===== src/rtl/uart_tx_feeder.sv =====
// Byte FIFO plus launch sequencer feeding uart_tx: one start_tx pulse per byte, tx_busy as handshake.
// Optional overflow drop counter (o_drop_cnt) is built when TX_FEEDER_STATS_EN is defined.
//
// state     | meaning
// IDLE      | waiting for a queued byte and an idle uart_tx; pops on exit
// LAUNCH    | o_start_tx high for this single cycle, timeout counter cleared
// WAIT_BUSY | waiting for uart_tx to raise busy; re-launches same byte on timeout
// WAIT_DONE | frame on the line, waiting for busy to fall
module uart_tx_feeder #(
    parameter int ADDR_W       = 4,
    parameter int DATA_W       = 8,
    parameter int BUSY_TIMEOUT = 8
) (
    input  logic              i_clk,
    input  logic              i_rst_n,
    input  logic              i_wr_en,
    input  logic [DATA_W-1:0] i_wr_data,
    output logic              o_full,
    output logic              o_empty,
    output logic [ADDR_W:0]   o_level,
    output logic [DATA_W-1:0] o_tx_data,
    output logic              o_start_tx,
    input  logic              i_tx_busy
`ifdef TX_FEEDER_STATS_EN
    ,
    output logic [15:0]       o_drop_cnt
`endif
);

    localparam int DEPTH = 1 << ADDR_W;
    localparam int TO_W  = $clog2(BUSY_TIMEOUT) + 1;
    localparam logic [ADDR_W:0] PTR_ONE = 1;
    localparam logic [TO_W-1:0] TO_ONE  = 1;
    localparam logic [TO_W-1:0] TO_LAST = TO_W'(BUSY_TIMEOUT - 1);

    typedef enum logic [1:0] {
        IDLE      = 2'd0,
        LAUNCH    = 2'd1,
        WAIT_BUSY = 2'd2,
        WAIT_DONE = 2'd3
    } state_t;

    state_t            state;
    logic [TO_W-1:0]   to_cnt;
    logic [DATA_W-1:0] mem [DEPTH];
    logic [ADDR_W:0]   wr_ptr, rd_ptr;
    logic [ADDR_W:0]   wr_ptr_nxt, rd_ptr_nxt;
    logic              push, pop;

    // Full is the registered flag, so a push in the same cycle as a pop is still dropped.
    assign push = i_wr_en && !o_full;
    assign pop  = (state == IDLE) && !o_empty && !i_tx_busy;

    assign wr_ptr_nxt = push ? wr_ptr + PTR_ONE : wr_ptr;
    assign rd_ptr_nxt = pop  ? rd_ptr + PTR_ONE : rd_ptr;

    always_ff @(posedge i_clk) begin
        if (push) begin
            mem[wr_ptr[ADDR_W-1:0]] <= i_wr_data;
        end
    end

    always_ff @(posedge i_clk or negedge i_rst_n) begin
        if (!i_rst_n) begin
            wr_ptr  <= '0;
            rd_ptr  <= '0;
            o_empty <= 1'b1;
            o_full  <= 1'b0;
            o_level <= '0;
        end else begin
            wr_ptr  <= wr_ptr_nxt;
            rd_ptr  <= rd_ptr_nxt;
            o_empty <= (wr_ptr_nxt == rd_ptr_nxt);
            o_full  <= (wr_ptr_nxt[ADDR_W] != rd_ptr_nxt[ADDR_W]) &&
                       (wr_ptr_nxt[ADDR_W-1:0] == rd_ptr_nxt[ADDR_W-1:0]);
            o_level <= wr_ptr_nxt - rd_ptr_nxt;
        end
    end

    always_ff @(posedge i_clk or negedge i_rst_n) begin
        if (!i_rst_n) begin
            state      <= IDLE;
            to_cnt     <= '0;
            o_tx_data  <= '0;
            o_start_tx <= 1'b0;
        end else begin
            o_start_tx <= 1'b0;
            case (state)
                IDLE: begin
                    if (pop) begin
                        o_tx_data  <= mem[rd_ptr[ADDR_W-1:0]];
                        o_start_tx <= 1'b1;
                        state      <= LAUNCH;
                    end
                end
                LAUNCH: begin
                    to_cnt <= '0;
                    state  <= WAIT_BUSY;
                end
                WAIT_BUSY: begin
                    if (i_tx_busy) begin
                        state <= WAIT_DONE;
                    end else if (to_cnt == TO_LAST) begin
                        // uart_tx missed the pulse: resend the held byte, no new pop
                        o_start_tx <= 1'b1;
                        state      <= LAUNCH;
                    end else begin
                        to_cnt <= to_cnt + TO_ONE;
                    end
                end
                WAIT_DONE: begin
                    if (!i_tx_busy) begin
                        state <= IDLE;
                    end
                end
                default: state <= IDLE;
            endcase
        end
    end

`ifdef TX_FEEDER_STATS_EN
    always_ff @(posedge i_clk or negedge i_rst_n) begin
        if (!i_rst_n) begin
            o_drop_cnt <= '0;
        end else if (i_wr_en && o_full && (o_drop_cnt != 16'hFFFF)) begin
            o_drop_cnt <= o_drop_cnt + 16'd1;
        end
    end
`endif

endmodule


===== config.mk =====
export PLATFORM = asap7
export DESIGN_NAME = uart_tx_feeder
export DESIGN_NICKNAME = d
export VERILOG_FILES = /design/src/rtl/uart_tx_feeder.sv
export SDC_FILE = /design/constraint.sdc
export NUM_CORES = 1
export LEC_CHECK = 0
export BUFFER_PORTS_ARGS = -buffer_cell BUFx2_ASAP7_75t_R
export CORE_ASPECT_RATIO = 1.5
export CORE_MARGIN = 1
export CORE_UTILIZATION = 55
export CORNER = TC
export CTS_BUF_LIST = BUFx4_ASAP7_75t_R
export CTS_CLUSTER_DIAMETER = 10
export DETAILED_ROUTE_END_ITERATION = 12
export GPL_TIMING_DRIVEN = 0
export HOLD_SLACK_MARGIN = 12.0
export MAX_ROUTING_LAYER = M5
export PLACE_DENSITY_LB_ADDON = 0.1
export REMOVE_ABC_BUFFERS = 1
export SYNTH_ARGS = -nofsm -noshare
export SYNTH_HDL_FRONTEND = slang
export SYNTH_SLANG_ARGS = --single-unit

===== constraint.sdc =====
# times in ps, capacitances in fF
create_clock -name i_clk -period 509 [get_ports i_clk]
set_clock_uncertainty 15 [all_clocks]
set_input_delay 50.9 -clock i_clk [delete_from_list [all_inputs] [get_ports i_clk]]
set_output_delay 50.9 -clock i_clk [all_outputs]
set_load 2 [all_outputs]

After elaboration in Yosys (flattened, before gate mapping)
Memory sizes are Yosys's and may differ from the RTL's. A register that Yosys moved wholly into a read port is not among the register bits.
Cells that the tools add are included.

word-level totals
  word-level logic and storage cells = 54
  bits in registers = 24
  input bits = 12
  memory bits (writable) = 128
  output and inout bits = 16
  memories kept = 1

memories
  memory  words  bits a word  read ports  clocked after memory_dff  write ports  line  source
  mem     16     8            1           1                         1            45    logic [DATA_W-1:0] mem [DEPTH];

operators by class
  reduce and logical (&&, ||, !) cells = 13
  multiplexer cells = 16
  $add $sub $neg = 4
  eq/ne operators = 12

operators by type and width
  cell                                                              count
  5-bit by 1-bit adder with 5-bit output (second input constant)    2
  5-bit 2-to-1 mux                                                  2
  2-bit 2-to-1 mux                                                  4
  4-bit 2-to-1 mux                                                  2
  2-bit != test (second input constant)                             4
  2-bit one-hot mux with 4 select lines                             1
  4-bit one-hot mux with 2 select lines                             1
  3-bit AND reduction                                               2
  5-bit == test                                                     1
  1-bit 2-to-1 mux                                                  5
  5-bit subtractor                                                  1
  4-bit by 1-bit adder with 4-bit output (second input constant)    1
  2-bit == test (second input constant)                             2
  4-bit by 3-bit == test with 1-bit output (second input constant)  1
  4-bit == test                                                     1
  1-bit logical AND                                                 4
  1-bit zero test                                                   4
  3-bit != test (second input constant)                             1
  2-bit by 1-bit == test with 1-bit output (second input constant)  1
  2-bit zero test                                                   1
  1-bit one-hot mux with 2 select lines                             1
  2-bit AND reduction                                               1
  2-bit nonzero test                                                1
  1-bit != test                                                     1

Longest topological paths before layout
Gate-level depths: netlist (run 1).

  depth after elaboration = 6
  mapped depth = 10
  depth with buffers taken out = 8

Least setup slack after synthesis (run 1)
No wires, ideal clock.

  kind = flip-flop to flip-flop
  start = register rd_ptr[0]
  end = register o_level[4]
  path slack = 137.4 ps
  data required time = 470.8 ps
  cell stages (with the launch flop) = 11
  setup time = 23.2 ps
  arrival = 333.4 ps
  path buffers = 3
  clock period less this slack = 371.6 ps
  path through = DFFASRHQNx1 > BUFx4f > BUFx2 > INVx1 > BUFx2 > AO21x1 > AND2x2 > FAx1 > MAJx2 > MAJx2 > XNOR2x1

on the way
  cells in the longest elaborated chain, start to end = 3

ends and longest elaborated chain
  item                                    line  source
  from (decl)                             46    logic [ADDR_W:0] wr_ptr, rd_ptr;
  from (signal assigned)                  72    rd_ptr <= rd_ptr_nxt;
  5-bit by 1-bit adder with 5-bit output  55    assign rd_ptr_nxt = pop ? rd_ptr + PTR_ONE : rd_ptr;
  5-bit 2-to-1 mux                        55
  net rd_ptr_nxt[1]                       47    logic [ADDR_W:0] wr_ptr_nxt, rd_ptr_nxt;
  5-bit subtractor                        76    o_level <= wr_ptr_nxt - rd_ptr_nxt;
  to (signal assigned)                    76
  to (decl)                               20    output logic [ADDR_W:0] o_level,

The timed path passes the listed nets, and every way through them passes these cells.
A chain may end at the register's enable or synchronous reset.

==> results of run 1 <==
==> kinds of logic (layout without fill, tap and decap cells) <==
kind of cell | after synthesis | after routing | share of synthesized area, %
AO/OA/AOI/OAI | 258 | 258 | 23.1
AND/OR/NAND/NOR | 275 | 275 | 21.8
adder cells (fa/ha/maj) | 4 | 4 | 0.596
flip-flops | 160 | 160 | 44.0
other | 1 | 32 | 0.0389
buffers and inverters | 158 | 176 | 7.94
XOR/XNOR | 18 | 18 | 2.58
==> cell usage in the layout (no fill, tap or decap), types with 32 or more instances in the layout <==
| cell type | instances |
|---|---|
| DFFASRHQNx1 | 32 |
| OA211x2 | 57 |
| DFFHQNx1 | 128 |
| NOR2x1 | 67 |
| AND3x1 | 33 |
| BUFx2 | 43 |
| NAND2x1 | 113 |
| TIEHIx1 | 32 |
| AO21x1 | 120 |
| INVx1 | 92 |
| OA21x2 | 65 |
==> metrics by stage <==
stage	area [sq um]	setup slack, ps	utilization (%)	TNS [ps]	std cells
after floorplan	109	-353	-	-4635	840
after global placement	115	-496	57.2	-7287	995
after detailed placement	116	-34.5	57.9	-242	1003
after CTS	120	18.8	60.0	0	1051
after global routing	120	1.23	60.0	0	1051
final	120	13.2	60.0	0	1051
==> layer usage <==
| metal | vias up | global-route usage (%) |
|---|---|---|
| M1 | 2925 | - |
| M2 | 4126 | 22.6 |
| M3 | 327 | 21.9 |
| M4 | 19 | 2.09 |
| M5 | 0 | 2.28 |
| M6 | 0 | - |
| M7 | - | - |
==> where the power goes <==
group          leakage, uW  switching [uW]  internal (uW)
clock network      0.00345             138           75.5
registers           0.0349             171            707
logic               0.0501             454            569
==> cell type report <==
cell class                 count  area share [%]
multi-input combinational    555            44.9
tie                           32            1.16
sequential                   160            41.1
clock buffer                  18            1.53
inverter                      93            3.39
timing repair buffer          51            3.82
clock inverter                14           0.957
tap                          128            3.10
==> Yosys cell counts (all sizes together) <==
library cell,count,area [sq um]
TIEHI,1,0.0437
AND5,1,0.117
OR4,5,0.525
AOI21,10,1.17
OAI21,1,0.117
NOR2,68,6.01
OA21,65,6.63
XOR2,2,0.321
AND3,34,2.99
AOI211,2,0.350
AND4,6,0.612
OR3,21,1.84
OA222,1,0.175
DFFASRHQN,32,12.1
FA,2,0.408
AO21,120,10.5
INV,93,4.07
OA211,57,6.65
NAND2,114,10.0
NOR3,1,0.160
XNOR2,16,2.58
OA221,1,0.233
AO32,1,0.117
AND2,18,1.57
BUF,65,4.87
DFFHQN,128,37.3
OR2,4,0.350
MAJ,2,0.262
OR5,3,0.350
==> worst max path at each step <==
stage               from            to  slack, ps  depth (start not counted)
2_1_floorplan  rd_ptr[0]    o_level[4]       -353                          7
3_3_place_gp   rd_ptr[0]    o_level[4]       -496                          7
3_5_place_dp   rd_ptr[2]  o_tx_data[0]        -34                          6
4_1_cts        rd_ptr[2]  o_tx_data[0]         19                          6
5_1_grt        rd_ptr[2]  o_tx_data[0]          1                          6
6_report       rd_ptr[2]  o_tx_data[0]         13                          6
==> worst min-delay path, stage by stage <==
cell and delay (ps):
BUFx2 15, BUFx2 34, OA21x2 31
==> flip-flops by register name, summed over array words and instances, names as in the netlist <==
register and count:
o_start_tx 1, state 2, o_full 1, mem 128, wr_ptr 5, o_level 5
o_empty 1, to_cnt 4, o_tx_data 8, rd_ptr 5
==> what timing repair did <==
item,CTS,global route
hold buffers,16,0
setup endpoints to repair,8,0
hold endpoints to repair,148,0
gates resized for setup,1,0
==> qor.csv, run 1 <==
metric,value,unit
largest net degree at the start of global routing,37,
R2R cell count,6,
port bufs,27,
Post-DP HPWL,1.44,mm
DIE WIDTH,13.7,um
Nets,924,
Starting Density,56.1,%
final period utilization,97.4,%
critical path class,reg -> reg,
CORE AREA,201,sq um
fmax,2020,MHz
Worst-path clk slew,27,ps
H-Tree Depth,4,
max incr delay on CP,174,ps
die area,267,sq um
Final setup viols,0,
DR WL M3,1.14,mm
status,"finished, final reports clean",
Vias,7397,
DRT Pass-1 Iters,4,
Min-Delay Path Class,in -> reg,
Die Span Y,19.5,um
Placement Rows,64,
Placer Congestion,0.592,
sequential cell area,49.5,sq um
Power Density,17600,nW/um^2
first-pass GRT wire length,3.41,mm
final hold vios,0,
Post-DRT Antenna Nets,0,
R2R Setup Slk,13,ps
register area share after synthesis,44.0,%
clk sinks,160,
n_diodes,0,
post-layout min period,496,ps
hold endpoint,mem[11][5],
post-synthesis average cell area,0.129,sq um
R2R Path Start,rd_ptr[2],
Syn Inst Count,874,
uppermost routed layer,M5,
hold path startpoint,i_wr_data[5],
total CTS buffers,17,
post-CTS setup buffers,0,
leakage,0.0884,uW
Vias/cell,7.04,
crit path max fanout,36,
drt initial violations,133,
Yosys warning count,1,
DRC errors left,0,
Critical-path top delay cell,DFFASRHQNx1,
crit path cell chain,INVx2 -> OA211x2 -> OR3x1 -> AND3x1 -> AO21x1 -> OA21x2,
Syn-to-layout area delta,6.95,%
WL per Instance,2.03,um
Worst Path Required,565,ps
Max Slew Vio Count,0,
RSZ-0062 raised after global routing,false,
Post-Syn Area,112,sq um
Min-Delay Path Depth,3,
fillers,1037,
"CP delay by family, top",flip-flops,
Detail Route M4 WL,161,um
Unique masters post-synth,37,
Critical R2R Capture,o_tx_data[0],
vias in the first global route,7040,
crit path DAT,552,ps
Buf/Inv on CP,1,
grt total ovfl,0,
WHS,21.2,ps
Slew @ Worst Pin,272,ps
Crit. End Element,flip-flop,
Boundary Pins,28,
layout cell share with drive strength beyond 1,27.4,%
Worst-Skew Late Latency,77,ps
#FFs+latches synth,160,
total power,2120,uW
VDD IR max,4.00,mV
CTS tree,done,
area of the multi-input gates,54.1,sq um
CTS root buf,BUFx4,
wire length on M2,805,um
Max Cap Violations,0,
max_slew headroom,14.9,%
clock buffer depth,2,
overall routing resource usage,13.2,%
Critical Path Start Type,flip-flop,
Total Routed Length,2.14,mm
No activity file was read; power rests on OpenSTA's default activity.
==> inputs of run 2 (changes only) <==
clock period = 560 ps   (was 509 ps; I/O delays follow)
==> qor.csv, run 2 (same netlist as run 1, synthesis figures left out) <==
metric,value,unit
GRT Max-Usage Layer,M2,
most frequent cells in the layout,"DFFHQNx1 (128), AO21x1 (120), NAND2x1 (113), INVx1 (92), NOR2x1 (67)",
crit path max fanout,36,
overall routing resource usage,13.2,%
post-layout min period,496,ps
Slew @ Worst Pin,273,ps
Final setup viols,0,
Critical-path top delay cell,DFFASRHQNx1,
port bufs,27,
Nets,924,
Boundary Pins,28,
Finished Layout Cells,1051,
Vias/cell,7.02,
max reg flops,128,
max_slew headroom,14.8,%
CTS tree,done,
final period utilization,88.6,%
M2 Use GR,22.6,%
Worst-Skew Late Latency,77,ps
total power,1920,uW
Placement Rows,64,
share of power burned in registers,41.5,%
Worst-path clk slew,27,ps
VDD IR max,3.64,mV
Post-DP HPWL,1.44,mm
Starting Density,56.1,%
WL per Instance,2.03,um
DRC errors left,0,
Vias,7379,
Syn-to-layout area delta,6.95,%
clk sinks,160,
Placer Congestion,0.592,
setup TNS,0,ps
crit path cell chain,INVx2 -> OA211x2 -> OR3x1 -> AND3x1 -> AO21x1 -> OA21x2,
Detail Route M4 WL,156,um
critical path class,reg -> reg,
Min-Delay Path Class,in -> reg,
"CP delay by family, top",flip-flops,
final hold vios,0,
sw frac,36.1,%
pre-CTS WS,16.5,ps
largest net degree at the start of global routing,37,
vias in the first global route,7037,
layout cell share with drive strength beyond 1,27.4,%
Post-DRT Antenna Nets,0,
Comb pwr share,48.4,%
RSZ-0062 raised after global routing,false,
CTS root buf,BUFx4,
WP depth,6,
die area,267,sq um
Min-Delay Path Depth,3,
R2R cell count,6,
CORE AREA,201,sq um
DR WL M3,1.13,mm
Max Slew Vio Count,0,
Total Routed Length,2.14,mm
DIE WIDTH,13.7,um
drt initial violations,139,
status,"finished, final reports clean",
post-CTS setup buffers,0,
Crit. End Element,flip-flop,
H-Tree Depth,4,
total CTS buffers,17,
Clk pwr share,10.1,%
wire length on M2,813,um
first-pass GRT wire length,3.41,mm
n_diodes,0,
sw power,694,uW
fillers,1040,
clock buffer depth,2,
Placed Cells incl. Taps,1003,
post-route setup slack,63.6,ps
Buf/Inv on CP,1,
Util after Layout,60.0,%
Max Cap Violations,0,
Power Density,16000,nW/um^2
fmax,2010,MHz
Worst Path Required,616,ps
GRT M3 Usage,21.9,%
max incr delay on CP,173,ps
leakage,0.0884,uW
crit path DAT,553,ps
Critical Path Start Type,flip-flop,
Die Span Y,19.5,um
DRT Pass-1 Iters,3,
"commonest non-fill, non-tap cell in the layout",DFFHQNx1,
cell-internal power,1230,uW
M4 usage,2.09,%
grt total ovfl,0,
run 2: cell counts in the layout (fill, tap and decap cells not counted):
Identical to the previous run, type by type.
run 2: power groups by stage:
stage | Combinational, uW | Sequential, uW | Clock, uW
global route | 974 | 809 | 206
finish | 931 | 798 | 194
CTS | 931 | 798 | 197
detailed placement | 925 | 812 | 0
floorplan | 780 | 826 | 0
global placement | 874 | 845 | 0
run 2: path summary, 6_finish.rpt:
kind | startpoint | endpoint | slack [ps]
worst min register to register | mem[1][2] | mem[1][2] | 50
max in group asynchronous | i_rst_n | to_cnt[1] | 431
worst min-delay path | i_wr_data[5] | mem[11][5] | 26
worst max-delay path | rd_ptr[2] | o_tx_data[0] | 64
min in group asynchronous | i_rst_n | o_empty | 28
worst max register to register | rd_ptr[2] | o_tx_data[0] | 64
run 2: timing repair:
action | CTS | global route
hold buffers | 15 | 1
gates resized for setup | 0 | 1
endpoints found under the hold margin | 107 | 5
endpoints found under the setup margin | 0 | 8
run 2: final cells by class:
| cell class | instances | area [sq um] | share of cell area [%] |
|---|---|---|---|
| clock buffers | 18 | 1.84 | 1.53 |
| clock inverters | 14 | 1.15 | 0.957 |
| flip-flops and latches | 160 | 49.5 | 41.1 |
| repair buffers | 51 | 4.59 | 3.82 |
| well taps | 128 | 3.73 | 3.10 |
| tie cells | 32 | 1.40 | 1.16 |
| multi-input cells | 555 | 54.1 | 44.9 |
| inverters | 93 | 4.08 | 3.39 |
run 2: tightest hold or removal path, stage by stage:
cell and delay, ps:
BUFx2 15, BUFx2 34, OA21x2 31
run 2: metrics by stage:
stage               cell area (sq um)  hold slack, ps
floorplan                         109            14.3
global placement                  115            49.8
detailed placement                116            50.2
CTS                               120            12.9
global route                      120            21.6
finish                            120            25.9
run 2: per-layer routing:
| layer | vias up | share of wire (%) |
|---|---|---|
| M1 | 2925 | - |
| M2 | 4100 | 38 |
| M3 | 331 | 53 |
| M4 | 23 | 7.3 |
| M5 | 0 | 1.6 |
| M6 | 0 | 0 |
| M7 | - | 0 |
==> inputs of run 3 (changes only) <==
clock period = 450 ps   (was 560 ps; I/O delays follow)
==> qor.csv, run 3 (same netlist as run 1, synthesis figures left out) <==
metric,value,unit
wire length on M2,808,um
Placement Rows,64,
final period utilization,95.0,%
total CTS buffers,17,
layout cell share with drive strength beyond 1,27.7,%
DRC errors left,0,
first-pass GRT wire length,3.43,mm
pre-CTS WS,-93.5,ps
Comb pwr share,49.0,%
RSZ-0062 raised after global routing,false,
Crit. End Element,flip-flop,
"commonest non-fill, non-tap cell in the layout",DFFHQNx1,
die area,267,sq um
share of power burned in registers,40.9,%
CORE AREA,201,sq um
total power,2400,uW
Detail Route M4 WL,159,um
CTS root buf,BUFx4,
Power Density,19900,nW/um^2
clock buffer depth,2,
Starting Density,56.1,%
crit path DAT,483,ps
Slew @ Worst Pin,187,ps
most frequent cells in the layout,"DFFHQNx1 (128), AO21x1 (120), NAND2x1 (113), INVx1 (91), NOR2x1 (67)",
crit path max fanout,32,
overall routing resource usage,13.2,%
Worst-path clk slew,27,ps
vias in the first global route,7039,
critical path class,reg -> reg,
final hold vios,0,
Post-DRT Antenna Nets,0,
DRT Pass-1 Iters,3,
status,"finished, final reports clean",
clk sinks,160,
Clk pwr share,10.1,%
n_diodes,0,
Util after Layout,60.1,%
grt total ovfl,0,
Max Cap Violations,0,
fin area,121,sq um
sw power,866,uW
Critical Path Start Type,flip-flop,
VDD IR max,4.30,mV
Total Routed Length,2.15,mm
Die Span Y,19.5,um
Worst Path Required,506,ps
DIE WIDTH,13.7,um
CTS tree,done,
Worst-Skew Late Latency,78,ps
Final setup viols,0,
Placer Congestion,0.592,
Vias,7440,
post-route setup slack,22.6,ps
WHS,15.9,ps
leakage,0.0887,uW
Nets,926,
Syn-to-layout area delta,7.18,%
Boundary Pins,28,
DR WL M3,1.14,mm
sw frac,36.1,%
Min-Delay Path Class,in -> reg,
fmax,2340,MHz
largest net degree at the start of global routing,33,
max_slew headroom,41.7,%
port bufs,27,
Post-DP HPWL,1.44,mm
Max Slew Vio Count,0,
WL per Instance,2.04,um
H-Tree Depth,4,
area post-placement,116,sq um
max reg flops,128,
R2R Setup Slk,23,ps
post-layout min period,427,ps
Vias/cell,7.07,
cell-internal power,1530,uW
drt initial violations,134,
run 3: per-layer routing:
layer	share of wire, %	track usage [%]
M2	38	22.8
M3	53	21.8
M4	7.4	2.20
M5	2.1	2.55
M6	0	-
M7	0	-
run 3: final cells by class:
class	count	area [sq um]
Clock buffer	18	1.84
Clock inverter	14	1.15
Fill cell	1032	80.0
Inverter	93	4.10
Multi-Input combinational cell	555	54.1
Sequential cell	160	49.5
Tap cell	128	3.73
Tie cell	32	1.40
Timing Repair Buffer	53	4.84
run 3: repair_timing:
| item | CTS | global route |
|---|---|---|
| setup endpoints to repair | 11 | 0 |
| endpoints found under the hold margin | 159 | 4 |
| hold buffers | 13 | 2 |
| resized for setup | 2 | 0 |
| setup buffers | 3 | 0 |
run 3: stage by stage:
step	setup TNS [ps]	cells
after CTS	0	1051
after global placement	-8467	995
after detailed placement	-746	1003
final	0	1053
after global routing	0	1053
after floorplan	-5815	840
run 3: path summary, 6_finish.rpt:
check                               end          from  cells past startpoint
min reg2reg                   mem[1][2]     mem[1][2]                      2
min                          mem[10][2]  i_wr_data[2]                      3
max                        o_tx_data[0]     rd_ptr[2]                      6
min in group asynchronous    o_level[1]       i_rst_n                      4
max reg2reg                o_tx_data[0]     rd_ptr[2]                      6
max in group asynchronous       o_empty       i_rst_n                      4
run 3: worst max-delay path, cell delays in order (launching register included):
cell and delay (ps):
DFFASRHQNx1 130, INVx2 87, OA211x2 72, OR3x1 34, AND3x1 21, AO21x1 24
OA21x2 25
run 3: power groups by stage:
stage / combinational, uW / sequential, uW / clock [uW]
floorplan: 971 / 1030 / 0
global placement: 1060 / 1040 / 0
detailed placement: 1150 / 1010 / 0
CTS: 1170 / 982 / 245
global route: 1230 / 996 / 256
finish: 1170 / 982 / 242
